<file path="config.mk">
export PLATFORM = asap7
export DESIGN_NAME = onehot_req_encoder_flat
export DESIGN_NICKNAME = d
export VERILOG_FILES = /design/src/rtl/onehot_req_encoder_if.sv /design/src/rtl/onehot_req_encoder.sv /design/src/flat_wrapper.sv
export SDC_FILE = /design/constraint.sdc
export NUM_CORES = 1
export LEC_CHECK = 0
export BUFFER_PORTS_ARGS = -buffer_cell BUFx4_ASAP7_75t_R
export CORE_UTILIZATION = 31
export CORNER = TC
export CTS_CLUSTER_DIAMETER = 30
export CTS_CLUSTER_SIZE = 14
export DETAILED_ROUTE_END_ITERATION = 6
export GPL_TIMING_DRIVEN = 1
export PLACE_DENSITY = 0.58
export SLEW_MARGIN = 15
export SYNTH_ARGS = -nofsm -noshare
export SYNTH_HDL_FRONTEND = slang
export SYNTH_SLANG_ARGS = --single-unit
</file>
<file path="constraint.sdc">
# times in ps, capacitances in fF
create_clock -name clk -period 310 [get_ports clk]
set_clock_uncertainty 5 [all_clocks]
set_input_delay 46.5 -clock clk [delete_from_list [all_inputs] [get_ports clk]]
set_output_delay 46.5 -clock clk [all_outputs]
set_load 1 [all_outputs]
</file>
<file path="src/rtl/onehot_req_encoder_if.sv">
// onehot_req_encoder_if: request strobes in, valid/ready index stream and status out
interface onehot_req_encoder_if;
    logic [7:0] req;
    logic       out_ready;
    logic       out_valid;
    logic [2:0] out_idx;
    logic [7:0] pending;
    logic       busy;
    modport master (output req, out_ready, input out_valid, out_idx, pending, busy);
    modport slave  (input req, out_ready, output out_valid, out_idx, pending, busy);
endinterface

</file>
<file path="src/rtl/onehot_req_encoder.sv">
// onehot_req_encoder: sticky request collector emitting 3-bit indices via valid/ready; ONEHOT_REQ_ENCODER_ROUND_ROBIN_EN selects round-robin over fixed-lowest priority
module onehot_req_encoder (
    input logic                 clk,
    input logic                 rst,
    onehot_req_encoder_if.slave bus
);
    logic [7:0] pend;
    logic       valid;
    logic [2:0] idx;
    logic       load;
    logic       hit;
    logic [2:0] g;
    logic [7:0] grant_mask;
    assign load       = !valid || bus.out_ready;
    assign hit        = |pend;
    assign grant_mask = (load && hit) ? 8'b1 << g : 8'b0;
`ifdef ONEHOT_REQ_ENCODER_ROUND_ROBIN_EN
    logic [2:0]  last_idx;
    logic [2:0]  start;
    logic [15:0] rot;
    assign start = last_idx + 3'd1;
    // bit i of rot is pend[(start + i) mod 8]
    assign rot   = {pend, pend} >> start;
    always_comb begin
        g = start;
        for (int i = 7; i >= 0; i--)
            if (rot[i]) g = start + 3'(i);
    end
    always_ff @(posedge clk) begin
        if (rst) last_idx <= 3'd7;
        else if (load && hit) last_idx <= g;
    end
`else
    always_comb begin
        g = 3'd0;
        for (int i = 7; i >= 0; i--)
            if (pend[i]) g = 3'(i);
    end
`endif
    always_ff @(posedge clk) begin
        if (rst) begin
            pend  <= 8'h00;
            valid <= 1'b0;
            idx   <= 3'd0;
        end else begin
            pend <= (pend & ~grant_mask) | bus.req;
            if (load) valid <= hit;
            if (load && hit) idx <= g;
        end
    end
    assign bus.out_valid = valid;
    assign bus.out_idx   = idx;
    assign bus.pending   = pend;
    assign bus.busy      = hit || valid;
endmodule

</file>
<file path="src/flat_wrapper.sv">
// flat-port wrapper written by rule: the top's interface ports become plain ports
module onehot_req_encoder_flat 
  (clk, rst, bus_req, bus_out_ready, bus_out_valid, bus_out_idx, bus_pending, bus_busy);
  onehot_req_encoder_if bus_i ();
  input logic clk;
  input logic rst;
  input wire logic [$bits(bus_i.req)-1:0] bus_req;
  input wire logic [$bits(bus_i.out_ready)-1:0] bus_out_ready;
  output wire logic [$bits(bus_i.out_valid)-1:0] bus_out_valid;
  output wire logic [$bits(bus_i.out_idx)-1:0] bus_out_idx;
  output wire logic [$bits(bus_i.pending)-1:0] bus_pending;
  output wire logic [$bits(bus_i.busy)-1:0] bus_busy;
  assign bus_i.req = bus_req;
  assign bus_i.out_ready = bus_out_ready;
  assign bus_out_valid = bus_i.out_valid;
  assign bus_out_idx = bus_i.out_idx;
  assign bus_pending = bus_i.pending;
  assign bus_busy = bus_i.busy;
  onehot_req_encoder u_core (.clk(clk), .rst(rst), .bus(bus_i));
endmodule
</file>
==> results of run 1 <==
[how the worst max path moves through the flow]
stage	from	endpoint	slack [ps]	cells after the start
2_1_floorplan	u_core.bus.pending[0]	u_core.bus.pending[7]	98	4
3_3_place_gp	u_core.bus.pending[2]	bus_busy	64	4
3_5_place_dp	u_core.bus.pending[2]	bus_busy	61	4
4_1_cts	u_core.bus.pending[2]	bus_busy	13	4
5_1_grt	u_core.bus.pending[2]	bus_busy	5	4
6_report	u_core.bus.pending[2]	bus_busy	14	4
[logic make-up after synthesis]
logic type / count (synthesis) / synth area share
simple gates: 24 / 0.2291
buf+inv: 14 / 0.07436
flops: 12 / 0.3642
compound gates: 25 / 0.3323
[placed cells by master (no fill, tap or decap)]
| cell | Yosys | routed |
|---|---|---|
| OR2x2 | 3 | 3 |
| AO21x2 | 1 | 1 |
| NOR2x1 | 4 | 4 |
| DFFHQNx1 | 12 | 12 |
| NAND2x1 | 6 | 6 |
| NAND2x2 | 1 | 1 |
| OA31x2 | 3 | 3 |
| AND3x1 | 2 | 2 |
| AOI21x1 | 4 | 4 |
| BUFx4 | 0 | 23 |
| AO21x1 | 2 | 2 |
| AND4x1 | 2 | 2 |
| AND2x2 | 4 | 4 |
| BUFx2 | 0 | 3 |
| AO221x1 | 2 | 2 |
| AOI221x1 | 1 | 1 |
| OR4x1 | 1 | 1 |
| INVx1 | 13 | 13 |
| OR3x1 | 1 | 1 |
| OA21x2 | 9 | 9 |
| AOI22x1 | 1 | 1 |
| OA211x2 | 2 | 2 |
[worst register-to-register path, stage by stage, from the launching register on]
cell,delay [ps]
DFFHQNx1,93
NAND2x2,19
OR4x1,49
OR3x1,38
OA31x2,25
[power by group]
| group | switching, mW | total [mW] | internal (mW) |
|---|---|---|---|
| Combinational | 0.0139 | 0.0331 | 0.0192 |
| Sequential | 0.00449 | 0.0539 | 0.0494 |
| Clock | 0.0143 | 0.0243 | 0.0100 |
| Total | 0.0327 | 0.111 | 0.0786 |
[metal layers]
metal	global-route usage	up-vias	routed length, um
M3	0.07275	41	78
M4	0.01639	19	13
M7	0	-	0
M6	0	0	0
M5	0.02256	0	11
M1	-	307	-
M2	0.08769	369	71
[metrics by stage]
step,instances,util
after CTS,140,0.4436
after floorplan,75,-
after detailed placement,137,0.4363
after global routing,140,0.4436
after global placement,137,0.4363
final,140,0.4436
[final cells by class]
cell class	instances	area share
clock buffer	3	0.01657
multi-input combinational	49	0.4088
sequential	12	0.2652
timing repair buffer	23	0.1779
tap	40	0.08840
inverter	13	0.04309
[registers in the layout, indices dropped and copies added, names as in the netlist]
register and cells:
u_core.bus.pending 8, u_core.bus.out_valid 1, u_core.bus.out_idx 3
==> summary.txt, run 1 <==
Status: finished, final reports clean
Synth area leaders: DFFHQNx1 (36%), OA21x2 (9.6%), OA31x2 (6.8%), INVx1 (5.9%), NAND2x1 (5.5%)
Final Hold Vio Count: 0
Grt ovf: 0
Core area: 29.74 um^2
Worst flop-to-flop path endpoint: u_core.bus.pending[7]
FMAX: 3376 MHz
Effective utilization at floorplan: 0.3230
WP buf/inv: 1
Hold EP: u_core.bus.out_idx[2]
Synth Warn #: 1
Vias in the first global route: 724
Clock Sinks: 12
Fill cells: 181
HP Start: rst
Critical path class: reg2out
Largest net degree at the start of global routing: 11
Fin Hold WS: 15.76 ps
Slew HR: 0.7006
Sequential share of the synthesized area: 0.3642
CP peak stage delay: 93 ps
Post-CTS Resized: 0
Num CTS Buffers: 3
Dpl ws: 60.67 ps
Cell area after synthesis: 9.608 um^2
Die area: 57.26 um^2
Global Route Usage Sum: 0.04035
Final instance area: 13.19 um^2
Synthesized area per cell: 0.1281 um^2
Placed wire-length estimate: 144.2 um
Pwr Total: 0.1112 mW
Number of port buffers: 23
Post-Syn Nets: 86
Most common library cells after synthesis: INVx1 (13), DFFHQNx1 (12), OA21x2 (9)
Yosys top cell area share: 0.3642
CP max stage cell: DFFHQNx1
Maximum VDD drop: 0.003574 V
Top_reg_cell synth: DFFHQNx1
Clock buffer depth: 2
Antenna-violating nets left: 0
Hold Buf Count CTS: 0
Worst slew pin tran: 95.80 ps
Ys async rst share: 0
Worst path top cell family by delay: flip-flops
Total Neg Setup Slack: 0 ps
Die Wd: 7.567 um
H-tree depth: 1
Via density: 5.257
R2R Setup Slk: 80 ps
Crit share post-route: 0.9556
Number of remaining DRC errors: 0
Fraction of layout cells with a size suffix above 1: 0.4900
Syn Inst Count: 75
Top-Level Pins: 24
Reg2Reg Depth: 4
Worst Path Arrival: 245 ps
CP Capture Type: primary output
Post-layout nets: 113
Max-cap violations: 0
CP Max Fanout: 10
Clock latency at the later pin of the worst-skew pair: 40 ps
Crit-path cells: AND4x1 > AND2x2 > NAND2x1 > BUFx4
Most frequent cell after synthesis: INVx1
# setup viols final: 0
Post-Route WL: 174 um
Leak pwr: 10.49 nW
Worst path required time: 259 ps
GP Congestion: 0.4664
DRT iter0 DRCs: 10
Unique masters post-synth: 21
Final min period: 296.2 ps
Average routed wire per standard cell: 1.243 um
Placed cell area: 12.98 um^2
R2r startpoint: u_core.bus.pending[2]
Area occupied by registers: 3.499 um^2
Area delta synth->final: 37.33%
#FFs+latches synth: 12
Clock edge transition at the registers on the reported setup and hold paths: 22 ps
DRT Pass-1 Iters: 2
ANT cells: 0
Chip height: 7.567 um
First-pass GRT wire length: 297 um
Clock Tree Root: BUFx2
CTS tree: done
Hold-critical path depth: 2
Startpoint types: flip-flop
Routed vias: 736
Max-slew violations: 0
Worst min path class: in2reg
Row cnt: 20
Multi-input gate area: 5.395 um^2
Leading area contributor after synthesis: DFFHQNx1
RSZ-0062 raised after global routing: false
P per Cell Area: 8430 nW/um^2
Setup bufs post-CTS: 0
Final worst-path setup slack: 13.77 ps
Power figures use the tool's default switching activity.
==> run 2: changes to the inputs <==
==> constraint.sdc (replaced) <==
# times in ps, capacitances in fF
create_clock -name clk -period 370 [get_ports clk]
set_clock_uncertainty 5 [all_clocks]
set_input_delay 55.5 -clock clk [delete_from_list [all_inputs] [get_ports clk]]
set_output_delay 55.5 -clock clk [all_outputs]
set_load 1 [all_outputs]
==> summary.txt, run 2 (same netlist as run 1, synthesis figures left out) <==
Status: finished, final reports clean
Post-Route WL: 178 um (+2.3%)
Max-slew violations: 0 (unchanged)
M4 WL: 16 um (+23%)
RSZ-0062 raised after global routing: false
CP Max Fanout: 10 (unchanged)
Pwr Total: 0.09350 mW (-16%)
Most frequent cells in the layout: BUFx4 (23), INVx1 (13), DFFHQNx1 (12)
Chip height: 7.567 um (unchanged)
Clock buffer depth: 2 (unchanged)
Die Wd: 7.567 um (unchanged)
DRT Pass-1 Iters: 3 (+1)
H-tree depth: 1 (unchanged)
GP Congestion: 0.4646 (-0.39%)
Clock Sinks: 12 (unchanged)
Worst min path class: in2reg
Core Util, Final: 0.4436 (unchanged)
FMAX: 3310 MHz
DRT iter0 DRCs: 22 (+12)
Number of remaining DRC errors: 0 (unchanged)
Average routed wire per standard cell: 1.271 um (+2.3%)
Via density: 5.200 (-1.1%)
Top-Level Pins: 24 (unchanged)
WL M3: 80 um (+2.6%)
Num CTS Buffers: 3 (unchanged)
Fin cells: 140 (unchanged)
Number of port buffers: 23 (unchanged)
Worst slew pin tran: 92.69 ps (-3.111 ps)
Antenna-violating nets left: 0 (unchanged)
Fin Hold WS: 24.46 ps (+8.698 ps)
Routed vias: 728 (-1.1%)
Leak pwr: 10.49 nW (unchanged)
Area delta synth->final: 37.33% (unchanged)
Max-cap violations: 0 (unchanged)
Final instance area: 13.19 um^2 (unchanged)
Final worst-path setup slack: 67.91 ps (+54.13 ps)
Largest net degree at the start of global routing: 11 (unchanged)
Worst Path Arrival: 242 ps (-3 ps)
Inst Count DP: 137 (unchanged)
ANT cells: 0 (unchanged)
Clock edge transition at the registers on the reported setup and hold paths: 21 ps (about the same)
Placed cell area: 12.98 um^2 (unchanged)
Post-layout nets: 113 (unchanged)
Vias in the first global route: 792 (+9.4%)
Worst path required time: 310 ps (+51 ps)
Total Neg Setup Slack: 0 ps (unchanged)
Die area: 57.26 um^2 (unchanged)
Fraction of layout cells with a size suffix above 1: 0.4900 (unchanged)
P per Cell Area: 7086 nW/um^2 (-16%)
First-pass GRT wire length: 314 um (+5.7%)
CTS tree: done
Dpl ws: 113.8 ps (+53.16 ps)
M2 Wirelength: 71 um (unchanged)
Crit share post-route: 0.8165
Effective utilization at floorplan: 0.3230 (unchanged)
Clock Tree Root: BUFx2
Grt ovf: 0 (unchanged)
Final min period: 302.1 ps
Final Hold Vio Count: 0 (unchanged)
Fill cells: 176 (-2.8%)
Startpoint types: flip-flop
Post-CTS Resized: 0 (unchanged)
Number of flip-flops in the largest register: 8 (unchanged)
Global Route Usage Sum: 0.04286 (+0.002512)
Row cnt: 20 (unchanged)
Core area: 29.74 um^2 (unchanged)
# setup viols final: 0 (unchanged)
Highest routed metal layer: M5
Placed wire-length estimate: 147.9 um (+2.6%)
Setup bufs post-CTS: 0 (unchanged)
Hold Buf Count CTS: 0 (unchanged)
Maximum VDD drop: 0.003178 V (-11%)
Slew HR: 0.7103 (+0.009723)
Critical path class: reg2out
Commonest non-fill, non-tap cell in the layout: BUFx4
Clock latency at the later pin of the worst-skew pair: 41 ps (about the same)
CP Capture Type: primary output
[run 2: cell counts in the layout (fill, tap and decap cells not counted)]
No cell type changed its count.
[run 2: final cells by class]
| cell class | count | area [um^2] | share of cell area |
|---|---|---|---|
| Clock buffer | 3 | 0.2187 | 0.01657 |
| Inverter | 13 | 0.5686 | 0.04309 |
| Multi-Input combinational cell | 49 | 5.395 | 0.4088 |
| Sequential cell | 12 | 3.499 | 0.2652 |
| Tap cell | 40 | 1.166 | 0.08840 |
| Timing Repair Buffer | 23 | 2.347 | 0.1779 |
[run 2: worst paths after layout]
check | startpoint | endpoint | slack, ps | depth (start not counted)
max | u_core.bus.pending[2] | bus_busy | 68 | 4
min | rst | u_core.bus.out_idx[2] | 24 | 2
max reg2reg | u_core.bus.pending[2] | u_core.bus.pending[7] | 137 | 4
min reg2reg | u_core.bus.out_idx[2] | u_core.bus.out_idx[2] | 64 | 3
[run 2: worst max-delay path, stage by stage (launching register included)]
cell      delay [ps]
DFFHQNx1          92
AND4x1            47
AND2x2            26
NAND2x1            9
BUFx4             26
[run 2: routing by layer]
| layer | global-route usage | vias up |
|---|---|---|
| M7 | 0 | - |
| M2 | 0.08597 | 364 |
| M5 | 0.01747 | 0 |
| M3 | 0.08089 | 41 |
| M1 | - | 307 |
| M6 | 0 | 0 |
| M4 | 0.02708 | 16 |
[run 2: report_power, final]
part / switching [mW] / total (mW) / internal [mW]
Clock: 0.0122 / 0.0206 / 0.00838
Combinational: 0.0117 / 0.0277 / 0.0161
Sequential: 0.00382 / 0.0452 / 0.0414
Total: 0.0277 / 0.0935 / 0.0658
==> run 3: changes to the inputs <==
--- a/config.mk
+++ b/config.mk
@@ -5,6 +5,7 @@
 export SDC_FILE = /design/constraint.sdc
 export NUM_CORES = 1
 export LEC_CHECK = 0
+export ABC_AREA = 1
 export BUFFER_PORTS_ARGS = -buffer_cell BUFx4_ASAP7_75t_R
 export CORE_UTILIZATION = 31
 export CORNER = TC
==> constraint.sdc (replaced) <==
# times in ps, capacitances in fF
create_clock -name clk -period 304 [get_ports clk]
set_clock_uncertainty 5 [all_clocks]
set_input_delay 45.6 -clock clk [delete_from_list [all_inputs] [get_ports clk]]
set_output_delay 45.6 -clock clk [all_outputs]
set_load 1 [all_outputs]
==> summary.txt, run 3 <==
Status: finished, final reports clean
Setup bufs post-CTS: 0 (unchanged)
Vias in the first global route: 780 (-1.5%)
GP Congestion: 0.4638 (-0.17%)
Slew HR: 0.7985 (+0.08818)
Post-Syn Nets: 93 (+8.1%)
Area delta synth->final: 41.06%
CP peak stage delay: 75 ps (-17 ps)
Unique masters post-synth: 16 (-24%)
ANT cells: 0 (unchanged)
Worst Path Arrival: 218 ps (-23 ps)
#FFs+latches synth: 12 (unchanged)
Final worst-path setup slack: 34.91 ps (-33.00 ps)
Fin Hold WS: 14.15 ps (-10.31 ps)
Number of flip-flops in the largest register: 8 (unchanged)
Clock Tree Root: BUFx2
Number of remaining DRC errors: 0 (unchanged)
Die area: 56.24 um^2 (-1.8%)
Commonest non-fill, non-tap cell in the layout: BUFx4
Dpl ws: 64.87 ps (-48.97 ps)
Effective utilization at floorplan: 0.3183 (-0.004719)
Post-CTS Resized: 0 (unchanged)
CP Capture Type: primary output
Post-Route WL: 184 um (+3.4%)
Syn Inst Count: 82 (+9.3%)
CTS tree: done
Most frequent cell after synthesis: INVx1
Placed cell area: 12.89 um^2 (-0.67%)
Max-cap violations: 0 (unchanged)
Fin cells: 149 (+6.4%)
Routed vias: 719 (-1.2%)
Synthesized area per cell: 0.1143 um^2 (-11%)
Most common library cells after synthesis: INVx1 (22), DFFHQNx1 (12), OA21x2 (10)
Antenna-violating nets left: 0 (unchanged)
Clock buffer depth: 2 (unchanged)
Clock Sinks: 12 (unchanged)
Grt ovf: 0 (unchanged)
Global Route Usage Sum: 0.04584 (+0.002978)
Hold Buf Count CTS: 0 (unchanged)
Total Neg Setup Slack: 0 ps (unchanged)
Fill cells: 169 (-4.0%)
Row cnt: 20 (unchanged)
Cell area after synthesis: 9.375 um^2 (-2.4%)
Maximum VDD drop: 0.003849 V (+21%)
Max-slew violations: 0 (unchanged)
Clock latency at the later pin of the worst-skew pair: 42 ps (about the same)
Worst path required time: 253 ps (-56 ps)
Yosys top cell area share: 0.3733 (+0.009062)
Core area: 29.45 um^2 (-0.98%)
Inst Count DP: 145 (+5.8%)
CP most frequent cell: NAND2x2
Largest net degree at the start of global routing: 10 (-1)
DRT iter0 DRCs: 18 (-18%)
Crit share post-route: 0.8852
Worst slew pin tran: 64.47 ps (-28.22 ps)
CP max stage cell: DFFHQNx1
Chip height: 7.499 um (-0.90%)
Die Wd: 7.499 um (-0.90%)
Fraction of layout cells with a size suffix above 1: 0.4404 (-0.04963)
Synth Warn #: 1 (unchanged)
Pwr Total: 0.1240 mW (+33%)
Placed wire-length estimate: 153.1 um (+3.5%)
FMAX: 3716 MHz
Ys async rst share: 0 (unchanged)
WP buf/inv: 2 (+1)
Synth area leaders: DFFHQNx1 (37%), OA21x2 (11%), INVx1 (10%), AOI21x1 (8.7%), OAI21x1 (6.2%)
Leak pwr: 10.63 nW (+1.4%)
Xor and xnor fraction of the mapped netlist area: 0 (unchanged)
Clock edge transition at the registers on the reported setup and hold paths: 24 ps (+3 ps)
Via density: 4.826 (-7.2%)
Final min period: 269.1 ps
Sequential share of the synthesized area: 0.3733 (+0.009062)
Final Hold Vio Count: 0 (unchanged)
DRT Pass-1 Iters: 2 (-1)
Startpoint types: flip-flop
Worst min path class: in2reg
Number of port buffers: 23 (unchanged)
Leading area contributor after synthesis: DFFHQNx1
Core Util, Final: 0.4490 (+0.005383)
Top_reg_cell synth: DFFHQNx1
# setup viols final: 0 (unchanged)
CP Max Fanout: 4 (-6)
Most frequent cells in the layout: BUFx4 (23), INVx1 (22), DFFHQNx1 (12)
Num CTS Buffers: 3 (unchanged)
Compound-cell area share of the yosys netlist: 0.2877 (-0.04461)
Simple-gate share of the synthesized area: 0.2162 (-0.01296)
Post-layout nets: 121 (+7.1%)
Crit-path cells: NAND2x2 > INVx3 > NAND2x2 > OR4x1 > BUFx4
Top-Level Pins: 24 (unchanged)
Adder-cell share of the synthesized area: 0 (unchanged)
Critical path class: reg2out
First-pass GRT wire length: 318 um (+1.3%)
Average routed wire per standard cell: 1.235 um (-2.9%)
Final instance area: 13.22 um^2 (+0.22%)
RSZ-0062 raised after global routing: false
P per Cell Area: 9377 nW/um^2 (+32%)
H-tree depth: 1 (unchanged)
Main combinational cell family by area after synthesis: compound AO/OA/AOI/OAI gates
Worst path top cell family by delay: flip-flops
==> run 3: cell types whose count changed after synthesis, sizes merged, moves of 2 or more <==
cell / change
OR2: -3
INV: +12
OA211: -2
AND4: -2
AND3: -2
AOI21: +3
OAI21: +5
AO221: -2
OA31: -3
==> run 3: cells by family after synthesis <==
kind of cell,count (synthesis)
AO/OA/AOI/OAI,25
flip-flops,12
AND/OR/NAND/NOR,20
buffers and inverters,25
==> run 3: routing by layer <==
layer | vias up | GRT usage | routed length, um
M7 | - | 0 | 0
M6 | 0 | 0 | 0
M5 | 0 | 0.03481 | 16
M4 | 20 | 0.02393 | 13
M3 | 32 | 0.08361 | 82
M2 | 364 | 0.08529 | 71
M1 | 303 | - | -
==> run 3: final cells by class <==
cell class | instances | area [um^2] | share of cell area
inverter | 25 | 1.152 | 0.08710
timing repair buffer | 23 | 2.347 | 0.1775
clock buffer | 4 | 0.3353 | 0.02536
multi-input combinational | 45 | 4.724 | 0.3572
tap | 40 | 1.166 | 0.08820
sequential | 12 | 3.499 | 0.2646
==> run 3: final timing paths <==
kind                          from                     to  slack [ps]  depth (start not counted)
max reg2reg  u_core.bus.pending[2]  u_core.bus.pending[7]          66                          8
max          u_core.bus.pending[2]               bus_busy          35                          5
min                            rst  u_core.bus.pending[1]          14                          2
min reg2reg  u_core.bus.out_idx[1]  u_core.bus.out_idx[1]          64                          2
==> run 3: where the power goes <==
part	switching [mW]	internal, mW	leakage [nW]	total, mW
sequential	0.00364	0.0504	2.74	0.0540
clock	0.0165	0.0161	0.341	0.0326
combinational	0.0183	0.0191	7.55	0.0374
